===== src/rtl/opb_register_ppc2simulink_strobe.sv =====
// OPB slave software register, PPC -> fabric direction.
// The PowerPC writes a 32-bit word that user logic sees on user_data_out.
// Each committed write raises user_data_valid for one cycle.
// A read-only status word at offset 1 reports a 16-bit write counter.
//
// Bit numbering: OPB buses are big-endian, with bit 0 as the MSB.
// They are declared here as descending vectors, so OPB bit k is vector bit W-1-k.
// The physical wiring is unchanged:
//   - OPB_ABus[29] (word offset) is OPB_ABus[2] here.
//   - OPB_BE[0] (byte lane DBus[0:7]) is OPB_BE[3] here.
//
// Bus handshake: a transfer starts when OPB_select is high with an address
// inside the window. Sl_xferAck is high for exactly one cycle, the cycle after
// the request. Sl_DBus carries read data only in that cycle and is zero
// otherwise, because the bus is an OR-bus. The slave then waits for
// OPB_select to drop before it accepts another request. This guarantees a
// single ack per select.
module opb_register_ppc2simulink_strobe #(
  parameter logic [31:0] C_BASEADDR   = 32'h01008600,
  parameter logic [31:0] C_HIGHADDR   = 32'h010086FF,
  parameter int          C_OPB_AWIDTH = 32,
  parameter int          C_OPB_DWIDTH = 32,
  parameter logic [31:0] C_INIT       = 32'h00000000,
  parameter string       C_FAMILY     = "virtex5"
) (
  input  logic                    OPB_Clk,
  input  logic                    OPB_Rst_n,
  input  logic [C_OPB_AWIDTH-1:0] OPB_ABus,
  input  logic [3:0]              OPB_BE,
  input  logic [C_OPB_DWIDTH-1:0] OPB_DBus,
  input  logic                    OPB_RNW,
  input  logic                    OPB_select,
  input  logic                    OPB_seqAddr,
  output logic [C_OPB_DWIDTH-1:0] Sl_DBus,
  output logic                    Sl_xferAck,
  output logic                    Sl_errAck,
  output logic                    Sl_retry,
  output logic                    Sl_toutSup,
  output logic [31:0]             user_data_out,
  output logic                    user_data_valid
);

  typedef enum logic [1:0] {S_IDLE, S_ACK, S_HOLD} state_t;

  state_t      state_q, state_d;
  logic [1:0]  rst_sync_q;
  logic        rst_n;
  logic        hit;
  logic        off_q, rnw_q;
  logic [3:0]  be_q;
  logic [31:0] dbus_q;
  logic [31:0] data_q, data_d;
  logic [15:0] wr_count_q, wr_count_d;
  logic        valid_q;
  logic        wr_commit;
  logic        unused_ok;

  // Sequential-access hint and the family string do not affect behaviour.
  assign unused_ok = OPB_seqAddr ^ (C_FAMILY != "");

  // Reset asserts at once and releases on a clock edge.
  always_ff @(posedge OPB_Clk or negedge OPB_Rst_n) begin
    if (!OPB_Rst_n) rst_sync_q <= 2'b00;
    else            rst_sync_q <= {rst_sync_q[0], 1'b1};
  end
  assign rst_n = rst_sync_q[1];

  assign hit = OPB_select && (OPB_ABus >= C_BASEADDR) && (OPB_ABus <= C_HIGHADDR);

  // State register for the transfer FSM.
  always_ff @(posedge OPB_Clk or negedge rst_n) begin
    if (!rst_n) state_q <= S_IDLE;
    else        state_q <= state_d;
  end

  // Next state: HOLD is always visited, so a long select never gets a second ack.
  always_comb begin
    state_d = state_q;
    case (state_q)
      S_IDLE:  if (hit) state_d = S_ACK;
      S_ACK:   state_d = S_HOLD;
      S_HOLD:  if (!OPB_select) state_d = S_IDLE;
      default: state_d = S_IDLE;
    endcase
  end

  // Capture the request when it is accepted; it is used during ACK.
  always_ff @(posedge OPB_Clk or negedge rst_n) begin
    if (!rst_n) begin
      off_q  <= 1'b0;
      rnw_q  <= 1'b1;
      be_q   <= 4'b0000;
      dbus_q <= 32'h0;
    end else if (state_q == S_IDLE && hit) begin
      off_q  <= OPB_ABus[2];
      rnw_q  <= OPB_RNW;
      be_q   <= OPB_BE;
      dbus_q <= OPB_DBus;
    end
  end

  assign wr_commit = (state_q == S_ACK) && !rnw_q && !off_q;

  // Byte-merge write data and bump the delivery counter (wraps naturally).
  always_comb begin
    data_d     = data_q;
    wr_count_d = wr_count_q;
    if (wr_commit) begin
      for (int i = 0; i < 4; i++) begin
        if (be_q[i]) data_d[8*i +: 8] = dbus_q[8*i +: 8];
      end
      wr_count_d = wr_count_q + 16'd1;
    end
  end

  // Data register, counter and strobe all update on the ACK edge together.
  always_ff @(posedge OPB_Clk or negedge rst_n) begin
    if (!rst_n) begin
      data_q     <= C_INIT;
      wr_count_q <= 16'h0000;
      valid_q    <= 1'b0;
    end else begin
      data_q     <= data_d;
      wr_count_q <= wr_count_d;
      valid_q    <= wr_commit;
    end
  end

  assign Sl_xferAck      = (state_q == S_ACK);
  assign Sl_DBus         = (Sl_xferAck && rnw_q) ? (off_q ? {16'h0000, wr_count_q} : data_q) : '0;
  assign Sl_errAck       = 1'b0;
  assign Sl_retry        = 1'b0;
  assign Sl_toutSup      = 1'b0;
  assign user_data_out   = data_q;
  assign user_data_valid = valid_q;

endmodule


===== config.mk =====
export PLATFORM = asap7
export DESIGN_NAME = opb_register_ppc2simulink_strobe
export DESIGN_NICKNAME = d
export VERILOG_FILES = /design/src/rtl/opb_register_ppc2simulink_strobe.sv
export SDC_FILE = /design/constraint.sdc
export NUM_CORES = 1
export LEC_CHECK = 0
export BUFFER_PORTS_ARGS = -buffer_cell BUFx3_ASAP7_75t_R
export CAP_MARGIN = 20
export CELL_PAD_IN_SITES_DETAIL_PLACEMENT = 2
export CELL_PAD_IN_SITES_GLOBAL_PLACEMENT = 2
export CORE_UTILIZATION = 34
export CORNER = TC
export CTS_CLUSTER_DIAMETER = 10
export DETAILED_ROUTE_END_ITERATION = 8
export GPL_TIMING_DRIVEN = 0
export PLACE_DENSITY_LB_ADDON = 0.12
export SYNTH_ARGS = -nofsm -noshare
export SYNTH_HDL_FRONTEND = slang
export SYNTH_SLANG_ARGS = --single-unit

===== constraint.sdc =====
# times in ps, capacitances in fF
create_clock -name OPB_Clk -period 420 [get_ports OPB_Clk]
set_input_delay 84 -clock OPB_Clk [delete_from_list [all_inputs] [get_ports OPB_Clk]]
set_output_delay 84 -clock OPB_Clk [all_outputs]
set_load 1 [all_outputs]

=== After elaboration in Yosys (flattened, before gate mapping) ===
Cells that the tools add are included.

* RAM bits: 0
* Memories kept: 0
* Register bits: 91
* Bits in latches: 0
* Memory bits (read-only): 0

* Shift-type cells: 0
* Equal/unequal tests: 4
* Multiply operators: 0
* Muxes and demuxes: 5
* Divide/modulo/power cells: 0
* Reductions and logical operators: 14
* $add $sub $neg: 1
* Bitwise operators: 0
* Magnitude comparators: 2

{| class="wikitable"
|+ Operators with widths
! cell !! number
|-
| $mux W32 || 2
|-
| $ge A32 B25 Y1 const B || 1
|-
| $le A32 B25 Y1 const B || 1
|-
| $add A16 B1 Y16 const B || 1
|-
| $reduce_and A2 Y1 || 5
|-
| $logic_and A1 B1 Y1 || 6
|-
| $pmux W2 S3 || 1
|-
| $mux W2 || 2
|-
| $ne A2 B2 Y1 const B || 2
|-
| $eq A2 B1 Y1 const B || 1
|-
| $eq A2 B2 Y1 const B || 1
|-
| $logic_not A1 Y1 || 2
|-
| $logic_not A2 Y1 || 1
|}

=== Longest topological paths before layout ===
Gate-level depths: netlist of run 1.

* Word-level depth: 5
* Gate-level depth with buffers: 7
* Gate-level depth less buffers: 5

=== Least setup slack after synthesis of run 1 ===
No wires, ideal clock.

* Path type: register to register
* Start: register wr_count_q[1]
* End: register wr_count_q[15]
* Arrival: 308.3 ps
* Setup slack: 92.8 ps
* Period minus slack after synthesis: 327.2 ps
* Stages on the path, launching flop included: 6
* Setup time: 18.9 ps
* Cells stage by stage: DFFASRHQNx1 -> OR2x2 -> OR5x1 -> OR5x1 -> OR5x1 -> XOR2x2

* Longest elaborated chain between the ends: 1

{| class="wikitable"
|+ RTL lines
! element !! line !! RTL
|-
| start: declaration || 53 || <nowiki>logic [15:0] wr_count_q, wr_count_d;</nowiki>
|-
| start signal: assignment || 124 || <nowiki>wr_count_q <= wr_count_d;</nowiki>
|-
| $add A16 B1 Y16 || 112 || <nowiki>wr_count_d = wr_count_q + 16'd1;</nowiki>
|}

Every way passes these cells.
A chain may end at the register's enable or synchronous reset.

=== Final worst setup path of run 1 ===
* Start: register state_q[0]
* End: output Sl_DBus[14]

* Longest elaborated chain between the ends: 3

{| class="wikitable"
|+ RTL lines
! element !! line !! RTL
|-
| start: declaration || 45 || <nowiki>state_t state_q, state_d;</nowiki>
|-
| start signal: assignment || 73 || <nowiki>else state_q <= state_d;</nowiki>
|-
| $eq A2 B1 Y1 || 129 || <nowiki>assign Sl_xferAck = (state_q == S_ACK);</nowiki>
|-
| $logic_and A1 B1 Y1 || 130 || <nowiki>assign Sl_DBus = (Sl_xferAck && rnw_q) ? (off_q ? {16'h0000, wr_count_q} : data_q) : '0;</nowiki>
|-
| $mux W32 || 130 ||
|-
| end: declaration || 34 || <nowiki>output logic [C_OPB_DWIDTH-1:0] Sl_DBus,</nowiki>
|}

Every way passes these cells.

==> flow_summary.yaml, run 1 <==
sta:
  fin_crit_ps: 382
  finalMaxSlewViolations: 0
  finalWorstSetupSlack_ps: 37.9
  min_period_over_period_pct: 91.0
  grt_setup_unrepaired: "no"
  hold_viol: 0
  setup_viol_count_final: 0
  tightestPinTransition_ps: 94.9
  fin_skew_ps: 5.45
  fmax_mhz: 2620
  slew_headroom_pct: 70.3
placement:
  dpl.hpwl_mm: 1.31
  port_buffers: 130
  place_congestion: 0.556
  pre_cts_slack_ps: 58.0
  dp_cells: 775
yosys:
  synth.avg_cell_area_um2: 0.144
  synth_ff_type: "DFFASRHQNx1"
  synth_commonest_cells: "91 x DFFASRHQNx1, 85 x INVx1, 77 x OR3x1"
  synthesis.area_um2: 64.7
  yosysTopAreaCell: "DFFASRHQNx1"
  netlist_top_cells_area: "DFFASRHQNx1 53%, OA21x2 11%, OR3x1 10%, INVx1 5.7%, BUFx2 2.9%"
  synth_seq_cells: 91
  ys_async_sr_fraction_pct: 100
  yosysWarnings: 1
  yosys.cell_count.top_type: "DFFASRHQNx1"
  synth.distinct_cells: 21
  ys_seq_area_share_pct: 53.3
  syn_inst: 450
  yosysTopAreaCellShare_pct: 53.3
cts:
  cts.sinks: 91
  clock_path_buffers: 2
  cts_root_buf: "BUFx4"
  clk_latency_ps: 66
  clkTransAtPathRegs_ps: 28
  ctsResizeCount: 0
  cts_tree: "built"
  htreeDepth: 3
  cts_buffers: 9
  cts_setup_buffers: 0
pwr:
  ir_drop_mv: 1.33
  cellPowerDensity_nw_per_um2: 3880
  total_power_uw: 333
  total_leakage_power_nw: 75.7
cells_and_area:
  antenna_cells: 0
  syn2layout_area_growth_pct: 32.4
  fin_nets: 760
  final_core_util_pct: 46.3
  layout-drive-gt1-share_pct: 41.0
  stdcell_count: 790
floorplanning:
  io_pins: 142
  die_x_um: 15.8
  std_cell_rows: 50
  core-area_um2: 185
  dieHeight_um: 15.8
  start_util_pct: 34.9
  die-area_um2: 249
detailed_routing:
  viasPerCell: 6.23
  num_vias: 4925
  drc: 0
  drt_pass1_iterations: 3
  drtIter0Drc: 85
  wl_per_cell_um: 2.11
  ant_nets: 0
  totalWireLength_mm: 1.67
critical_path:
  end_kind: "output pin"
  rr_worst_depth: 5
  worst-endpoint-required_ps: 336
  cp_max_fo: 10
  worstReg2RegEnd: "wr_count_q[15]"
  worst-setup-path-type: "reg2out"
  ff2ff_setup_slack_ps: 67
  worstPathArrival_ps: 298
  crit_path_start_kind: "flip-flop"
  r2r_start: "wr_count_q[1]"
global_route:
  use_m4_pct: 3.05
  grt_max_degree: 36
  grt_use_m3_pct: 17.2
  grtUsagem2_pct: 18.0
  grt_util_all_layers_pct: 8.46
  busiest_layer: "M2"
  overflow: 0
  grt_pass1_vias: 5052
  grt_pass1_wl_mm: 2.62
min_path:
  hold_class: "in2async"
outcome:
  status: "finished clean"
job:
  maxCapViolCount: 0
how the worst max path moves through the flow:
| stage | startpoint | endpoint | slack, ps |
|---|---|---|---|
| floorplan | rst_sync_q[1] | rnw_q | 23 |
| global placement | rst_sync_q[1] | rnw_q | -66 |
| detailed placement | OPB_ABus[27] | dbus_q[25] | 58 |
| CTS | state_q[0] | Sl_DBus[14] | 31 |
| global route | state_q[0] | Sl_DBus[14] | 20 |
| finish | state_q[0] | Sl_DBus[14] | 38 |
worst max-delay path: stages (launching register included):
cell and delay (ps):
DFFASRHQNx1 75, INVx1 22, AND3x1 40, BUFx2 43
OA211x2 35, BUFx3 17
timing repair:
| item | in CTS | in global routing |
|---|---|---|
| endpoints found under the setup margin | 0 | 0 |
| hold endpoints to repair | 2 | 0 |
| hold buffers | 1 | 0 |
routing by layer:
metal | wire, µm | vias to the layer above
M1 | - | 1843
M2 | 640 | 2771
M3 | 811 | 226
M4 | 129 | 83
M5 | 87 | 2
M6 | 0 | 0
M7 | 0 | -
layout make-up:
cell class                      count  area, µm²
Buffer                             31       2.36
Clock buffer                       14       1.88
Fill cell                        1256       99.5
Inverter                           85       3.75
Multi-Input combinational cell    241       24.0
Sequential cell                    91       34.5
Tap cell                          100       2.92
Tie cell                           95       4.16
Timing Repair Buffer              133       12.1
registers in the layout, summed over array words and instances, names as in the netlist:
name / flops
dbus_q: 32
rnw_q: 1
wr_count_q: 16
rst_sync_q: 2
user_data_out: 32
off_q: 1
state_q: 2
be_q: 4
user_data_valid: 1
cells in the final DEF, fill, tap and decap left out:
master / synthesis / final
AND2x2: 2 / 2
DFFASRHQNx1: 91 / 91
BUFx3: 4 / 134
TIEHIx1: 1 / 92
OR4x1: 8 / 8
INVx1: 85 / 84
TIELOx1: 1 / 3
OA211x2: 16 / 16
BUFx10: 0 / 3
OAI21x1: 3 / 3
OA21x2: 70 / 70
BUFx2: 26 / 27
BUFx4f: 1 / 1
AND3x1: 17 / 17
NAND2x1: 21 / 21
OR5x1: 5 / 5
BUFx4: 0 / 9
BUFx8: 0 / 2
INVx3: 0 / 1
XOR2x2: 8 / 8
NOR3x1: 1 / 1
NOR2x1: 5 / 5
XNOR2x2: 6 / 6
OR2x2: 2 / 2
OR3x1: 77 / 77
BUFx16f: 0 / 2
metrics by stage:
stage | instance area, µm² | TNS (ps) | hold slack (ps)
2_1_floorplan | 68.7 | 0 | 46.6
3_3_place_gp | 83.0 | -66.5 | 47.5
3_5_place_dp | 83.7 | 0 | 48.7
4_1_cts | 85.7 | 0 | 14.4
5_1_grt | 85.7 | 0 | 11.8
6_report | 85.7 | 0 | 16.5
where the power goes:
part	internal (mW)	switching (mW)	leakage [nW]
clock	0.0843	0.0815	2.47
combinational	0.0139	0.0149	60.4
sequential	0.138	0.000145	12.8
kinds of logic after synthesis:
logic type | synth area share, %
AO/OA/AOI/OAI | 14.5
XOR/XNOR | 3.47
buffers and inverters | 9.40
flip-flops | 53.3
other | 0.135
AND/OR/NAND/NOR | 19.2
No activity file was read; power rests on OpenSTA's default activity.
==> inputs of run 2 (changes only) <==
--- a/config.mk
+++ b/config.mk
@@ -6,7 +6,7 @@
 export NUM_CORES = 1
 export LEC_CHECK = 0
 export BUFFER_PORTS_ARGS = -buffer_cell BUFx3_ASAP7_75t_R
-export CAP_MARGIN = 20
+export CAP_MARGIN = 15
 export CELL_PAD_IN_SITES_DETAIL_PLACEMENT = 2
 export CELL_PAD_IN_SITES_GLOBAL_PLACEMENT = 2
 export CORE_UTILIZATION = 34
@@ -14,7 +14,7 @@
 export CTS_CLUSTER_DIAMETER = 10
 export DETAILED_ROUTE_END_ITERATION = 8
 export GPL_TIMING_DRIVEN = 0
-export PLACE_DENSITY_LB_ADDON = 0.12
+export PLACE_DENSITY = 0.84
 export SYNTH_ARGS = -nofsm -noshare
 export SYNTH_HDL_FRONTEND = slang
 export SYNTH_SLANG_ARGS = --single-unit
==> flow_summary.yaml, run 2 (synthesis results as in run 1) <==
critical_path:
  worstReg2RegEnd: "wr_count_q[15]"
  r2r_start: "wr_count_q[1]"
  ff2ff_setup_slack_ps: 69
  worstPathArrival_ps: 311
  end_kind: "output pin"
  rr_worst_depth: 5
  worst-setup-path-type: "reg2out"
  slowest_stage: "DFFASRHQNx1"
  worst-endpoint-required_ps: 336
  crit_path_start_kind: "flip-flop"
  cp_max_fo: 10
  path_cells: "INVx1 > AND3x1 > BUFx2 > OA211x2 > BUFx3"
  crit_path_max_incr_delay_ps: 78
job:
  maxCapViolCount: 0
global_route:
  overflow: 0
  grt_util_all_layers_pct: 8.33
  grt_pass1_vias: 5037
  grt_pass1_wl_mm: 2.58
  grt_max_degree: 47
detailed_routing:
  viasPerCell: 6.21
  totalWireLength_mm: 1.68
  ant_nets: 0
  drtIter0Drc: 143
  wl_m2_um: 639
  wl_per_cell_um: 2.12
  drt_pass1_iterations: 3
  m3_wirelength_um: 845
  num_vias: 4912
  dr_wl_m4_um: 89
  drc: 0
sta:
  tightestPinTransition_ps: 139
  hold_viol: 0
  finalWorstSetupSlack_ps: 24.6
  min_period_over_period_pct: 94.1
  slew_headroom_pct: 56.5
  grt_setup_unrepaired: "no"
  fin_crit_ps: 395
  fmax_mhz: 2530
  finalMaxSlewViolations: 0
  setup_viol_count_final: 0
  fin_skew_ps: 4.32
cts:
  htreeDepth: 3
  cts_root_buf: "BUFx4"
  cts_buffers: 9
  cts_tree: "built"
  clk_latency_ps: 65
  cts.sinks: 91
  clkTransAtPathRegs_ps: 27
  clock_path_buffers: 2
floorplanning:
  dieHeight_um: 15.8
  die-area_um2: 249
  std_cell_rows: 50
  core-area_um2: 185
  io_pins: 142
  start_util_pct: 34.9
  die_x_um: 15.8
pwr:
  p_comb_share_pct: 8.7
  power_switching_uw: 102
  swShare_pct: 31.5
  total_power_uw: 323
  p_seq_share_pct: 42.7
  ir_drop_mv: 1.12
  total_leakage_power_nw: 75.1
  clockPowerShare_pct: 48.5
  cellPowerDensity_nw_per_um2: 3780
  internal_power_uw: 221
placement:
  dpl.hpwl_mm: 1.34
  port_buffers: 130
  dp_cells: 774
  place_congestion: 0.547
  pre_cts_slack_ps: 57.9
cells_and_area:
  fin_nets: 759
  layout_common_cells: "134 x BUFx3, 92 x TIEHIx1, 91 x DFFASRHQNx1"
  antenna_cells: 0
  mostFrequentLayoutCell: "BUFx3"
  stdcell_count: 791
  layout-drive-gt1-share_pct: 41.1
  syn2layout_area_growth_pct: 32.0
  fillers: 1255
min_path:
  hold_class: "in2async"
outcome:
  status: "finished clean"
## run 2: changes by cell type in the layout (fill, tap and decap cells not counted), sizes merged
cell / change
INV: +3
BUF: -2
## run 2: power by group through the flow
stage	clock network (mW)	logic [mW]	registers, mW
global route	0.167	0.0301	0.138
finish	0.157	0.0282	0.138
CTS	0.159	0.0279	0.138
floorplan	0	0.0110	0.143
global placement	0	0.0261	0.143
detailed placement	0	0.0277	0.143
## run 2: through the flow
step | TNS, ps | instance area (µm²) | util, % | hold slack, ps
3_5_place_dp | 0 | 83.5 | 45.1 | 49.7
2_1_floorplan | 0 | 68.7 | - | 46.6
4_1_cts | 0 | 85.4 | 46.1 | 15.0
5_1_grt | 0 | 85.4 | 46.1 | 13.5
3_3_place_gp | -64.1 | 83.0 | 44.8 | 47.9
6_report | 0 | 85.4 | 46.1 | 18.4
## run 2: how the worst max path moves through the flow
stage / start / end / slack (ps)
6_report: state_q[0] / Sl_DBus[14] / 25
5_1_grt: state_q[0] / Sl_DBus[14] / 9
4_1_cts: state_q[0] / Sl_DBus[14] / 20
3_5_place_dp: OPB_ABus[27] / dbus_q[14] / 58
3_3_place_gp: rst_sync_q[1] / rnw_q / -64
2_1_floorplan: rst_sync_q[1] / rnw_q / 23
## run 2: final cells by class
cell class              count  area, µm²  area share (%)
plain buffers              31       2.36            2.77
clock buffers              13       1.55            1.81
clock inverters             3      0.233           0.273
inverters                  85       3.75            4.39
multi-input cells         241       24.0            28.1
flip-flops and latches     91       34.5            40.4
well taps                 100       2.92            3.42
tie cells                  95       4.16            4.87
repair buffers            132       11.9            13.9
## run 2: what timing repair did
| action | CTS | global route |
|---|---|---|
| gates resized for setup | 0 | 0 |
| hold buffers | 1 | 0 |
| hold endpoints to repair | 2 | 0 |
| setup buffers | 0 | 0 |
## run 2: worst max-delay path, delay by kind of cell, from the launching register on
| kind | cells | cell delay (ps) |
|---|---|---|
| DFF | 1 | 78 |
| AOI/OAI and AO/OA | 1 | 35 |
| buffers and inverters | 3 | 84 |
| and+or+nand+nor | 1 | 44 |
## run 2: layer usage
layer	track usage [%]	up-vias
M3	17.4	212
M6	0	0
M2	17.6	2762
M5	3.73	2
M4	2.02	93
M1	-	1843
M7	0	-
==> inputs of run 3 (changes only) <==
--- a/config.mk
+++ b/config.mk
@@ -6,15 +6,15 @@
 export NUM_CORES = 1
 export LEC_CHECK = 0
 export BUFFER_PORTS_ARGS = -buffer_cell BUFx3_ASAP7_75t_R
-export CAP_MARGIN = 15
+export CAP_MARGIN = 20
 export CELL_PAD_IN_SITES_DETAIL_PLACEMENT = 2
 export CELL_PAD_IN_SITES_GLOBAL_PLACEMENT = 2
-export CORE_UTILIZATION = 34
+export CORE_UTILIZATION = 30
 export CORNER = TC
 export CTS_CLUSTER_DIAMETER = 10
 export DETAILED_ROUTE_END_ITERATION = 8
 export GPL_TIMING_DRIVEN = 0
-export PLACE_DENSITY = 0.84
+export PLACE_DENSITY = 0.76
 export SYNTH_ARGS = -nofsm -noshare
 export SYNTH_HDL_FRONTEND = slang
 export SYNTH_SLANG_ARGS = --single-unit
==> flow_summary.yaml, run 3 (synthesis results as in run 1) <==
sta:
  setup_viol_count_final: 0
  slew_headroom_pct: 75.6
  fin_skew_ps: 4.74
  min_period_over_period_pct: 93.3
  grt_setup_unrepaired: "no"
  fin_crit_ps: 392
  finalMaxSlewViolations: 0
  fmax_mhz: 2550
  hold_viol: 0
  finalHoldWorstSlack_ps: 16.5
  tightestPinTransition_ps: 78.2
detailed_routing:
  wl_per_cell_um: 2.11
  drtIter0Drc: 75
  num_vias: 4866
  drc: 0
  m3_wirelength_um: 862
  drt_pass1_iterations: 5
  totalWireLength_mm: 1.68
  ant_nets: 0
  dr_wl_m4_um: 99
  viasPerCell: 6.09
  wl_m2_um: 623
cts:
  cts_root_buf: "BUFx4"
  cts_setup_buffers: 0
  ctsResizeCount: 0
  cts.sinks: 91
  cts_tree: "built"
  clkTransAtPathRegs_ps: 28
  clk_latency_ps: 66
  clock_path_buffers: 2
  cts_buffers: 9
  cts_hold_buffers: 1
  htreeDepth: 3
outcome:
  status: "finished clean"
floorplanning:
  start_util_pct: 30.3
  std_cell_rows: 54
  die-area_um2: 278
  io_pins: 142
  die_x_um: 16.7
  dieHeight_um: 16.7
  core-area_um2: 213
critical_path:
  ff2ff_setup_slack_ps: 72
  worstPathArrival_ps: 308
  crit_path_start_kind: "flip-flop"
  worst-setup-path-type: "reg2out"
  end_kind: "output pin"
  r2r_start: "wr_count_q[1]"
  worst-endpoint-required_ps: 336
  worstReg2RegEnd: "wr_count_q[15]"
  rr_worst_depth: 5
  cp_max_fo: 10
cells_and_area:
  multiInputGateArea_um2: 24.0
  fillers: 1348
  syn2layout_area_growth_pct: 32.8
  fin_nets: 760
  regArea_um2: 34.5
  mostFrequentLayoutCell: "BUFx3"
  layout-drive-gt1-share_pct: 41.1
  antenna_cells: 0
  layout_common_cells: "134 x BUFx3, 92 x TIEHIx1, 91 x DFFASRHQNx1"
pwr:
  total_leakage_power_nw: 75.6
  cellPowerDensity_nw_per_um2: 3780
  total_power_uw: 324
  ir_drop_mv: 1.24
global_route:
  grt_pass1_wl_mm: 2.60
  grt_pass1_vias: 4948
  grt_max_degree: 41
  overflow: 0
  grt_util_all_layers_pct: 7.40
placement:
  port_buffers: 130
  dpl.hpwl_mm: 1.35
  place_congestion: 0.554
job:
  maxCapViolCount: 0
min_path:
  hold_class: "in2async"
-- run 3: cell types whose count changed in the layout (fill, tap and decap cells not counted) --
cell / before / now
BUFx10: 1 / 2
BUFx16f: 0 / 1
BUFx2: 28 / 27
BUFx8: 2 / 1
-- run 3: final cells by class --
type | count | share of cell area, %
repair buffers | 133 | 14.2
clock inverters | 3 | 0.272
clock buffers | 12 | 1.75
inverters | 85 | 4.36
well taps | 108 | 3.67
plain buffers | 31 | 2.75
tie cells | 95 | 4.84
multi-input cells | 241 | 28.0
flip-flops and latches | 91 | 40.2
-- run 3: worst max-delay path, cell delays in order (launching register included) --
cell	delay, ps
DFFASRHQNx1	77
INVx1	23
AND3x1	43
BUFx2	43
OA211x2	35
BUFx3	17
-- run 3: how the worst max path moves through the flow --
stage / slack [ps] / endpoint / startpoint / depth (start not counted)
4_1_cts: 21 / Sl_DBus[15] / state_q[0] / 5
2_1_floorplan: 23 / rnw_q / rst_sync_q[1] / 1
6_report: 28 / Sl_DBus[13] / state_q[0] / 5
5_1_grt: 11 / Sl_DBus[12] / state_q[0] / 5
3_3_place_gp: -68 / rnw_q / rst_sync_q[1] / 1
3_5_place_dp: 58 / dbus_q[27] / OPB_ABus[27] / 8
-- run 3: power breakdown --
part / switching, mW / leakage, nW / internal (mW)
logic: 0.0149 / 60.6 / 0.0143
clock network: 0.0873 / 2.18 / 0.0696
registers: 0.000150 / 12.8 / 0.138
total: 0.102 / 75.6 / 0.222
-- run 3: metrics by stage --
step           util, %  cells  TNS, ps  instance area (µm²)  setup slack, ps
6_report          40.2    799        0                 85.9             28.2
3_3_place_gp      39.0    781    -67.5                 83.3            -67.5
5_1_grt           40.2    799        0                 85.9             10.8
2_1_floorplan        -    543        0                 68.7             23.5
3_5_place_dp      39.4    783        0                 84.1             58.0
4_1_cts           40.2    799        0                 85.9             21.0
-- run 3: routing by layer --
layer | up-vias | track usage [%] | part of all wire, %
M5 | 0 | 3.38 | 5.8
M2 | 2713 | 15.2 | 37
M3 | 210 | 15.5 | 51
M6 | 0 | 0 | 0
M4 | 99 | 2.15 | 5.9
M1 | 1844 | - | -
M7 | - | 0 | 0
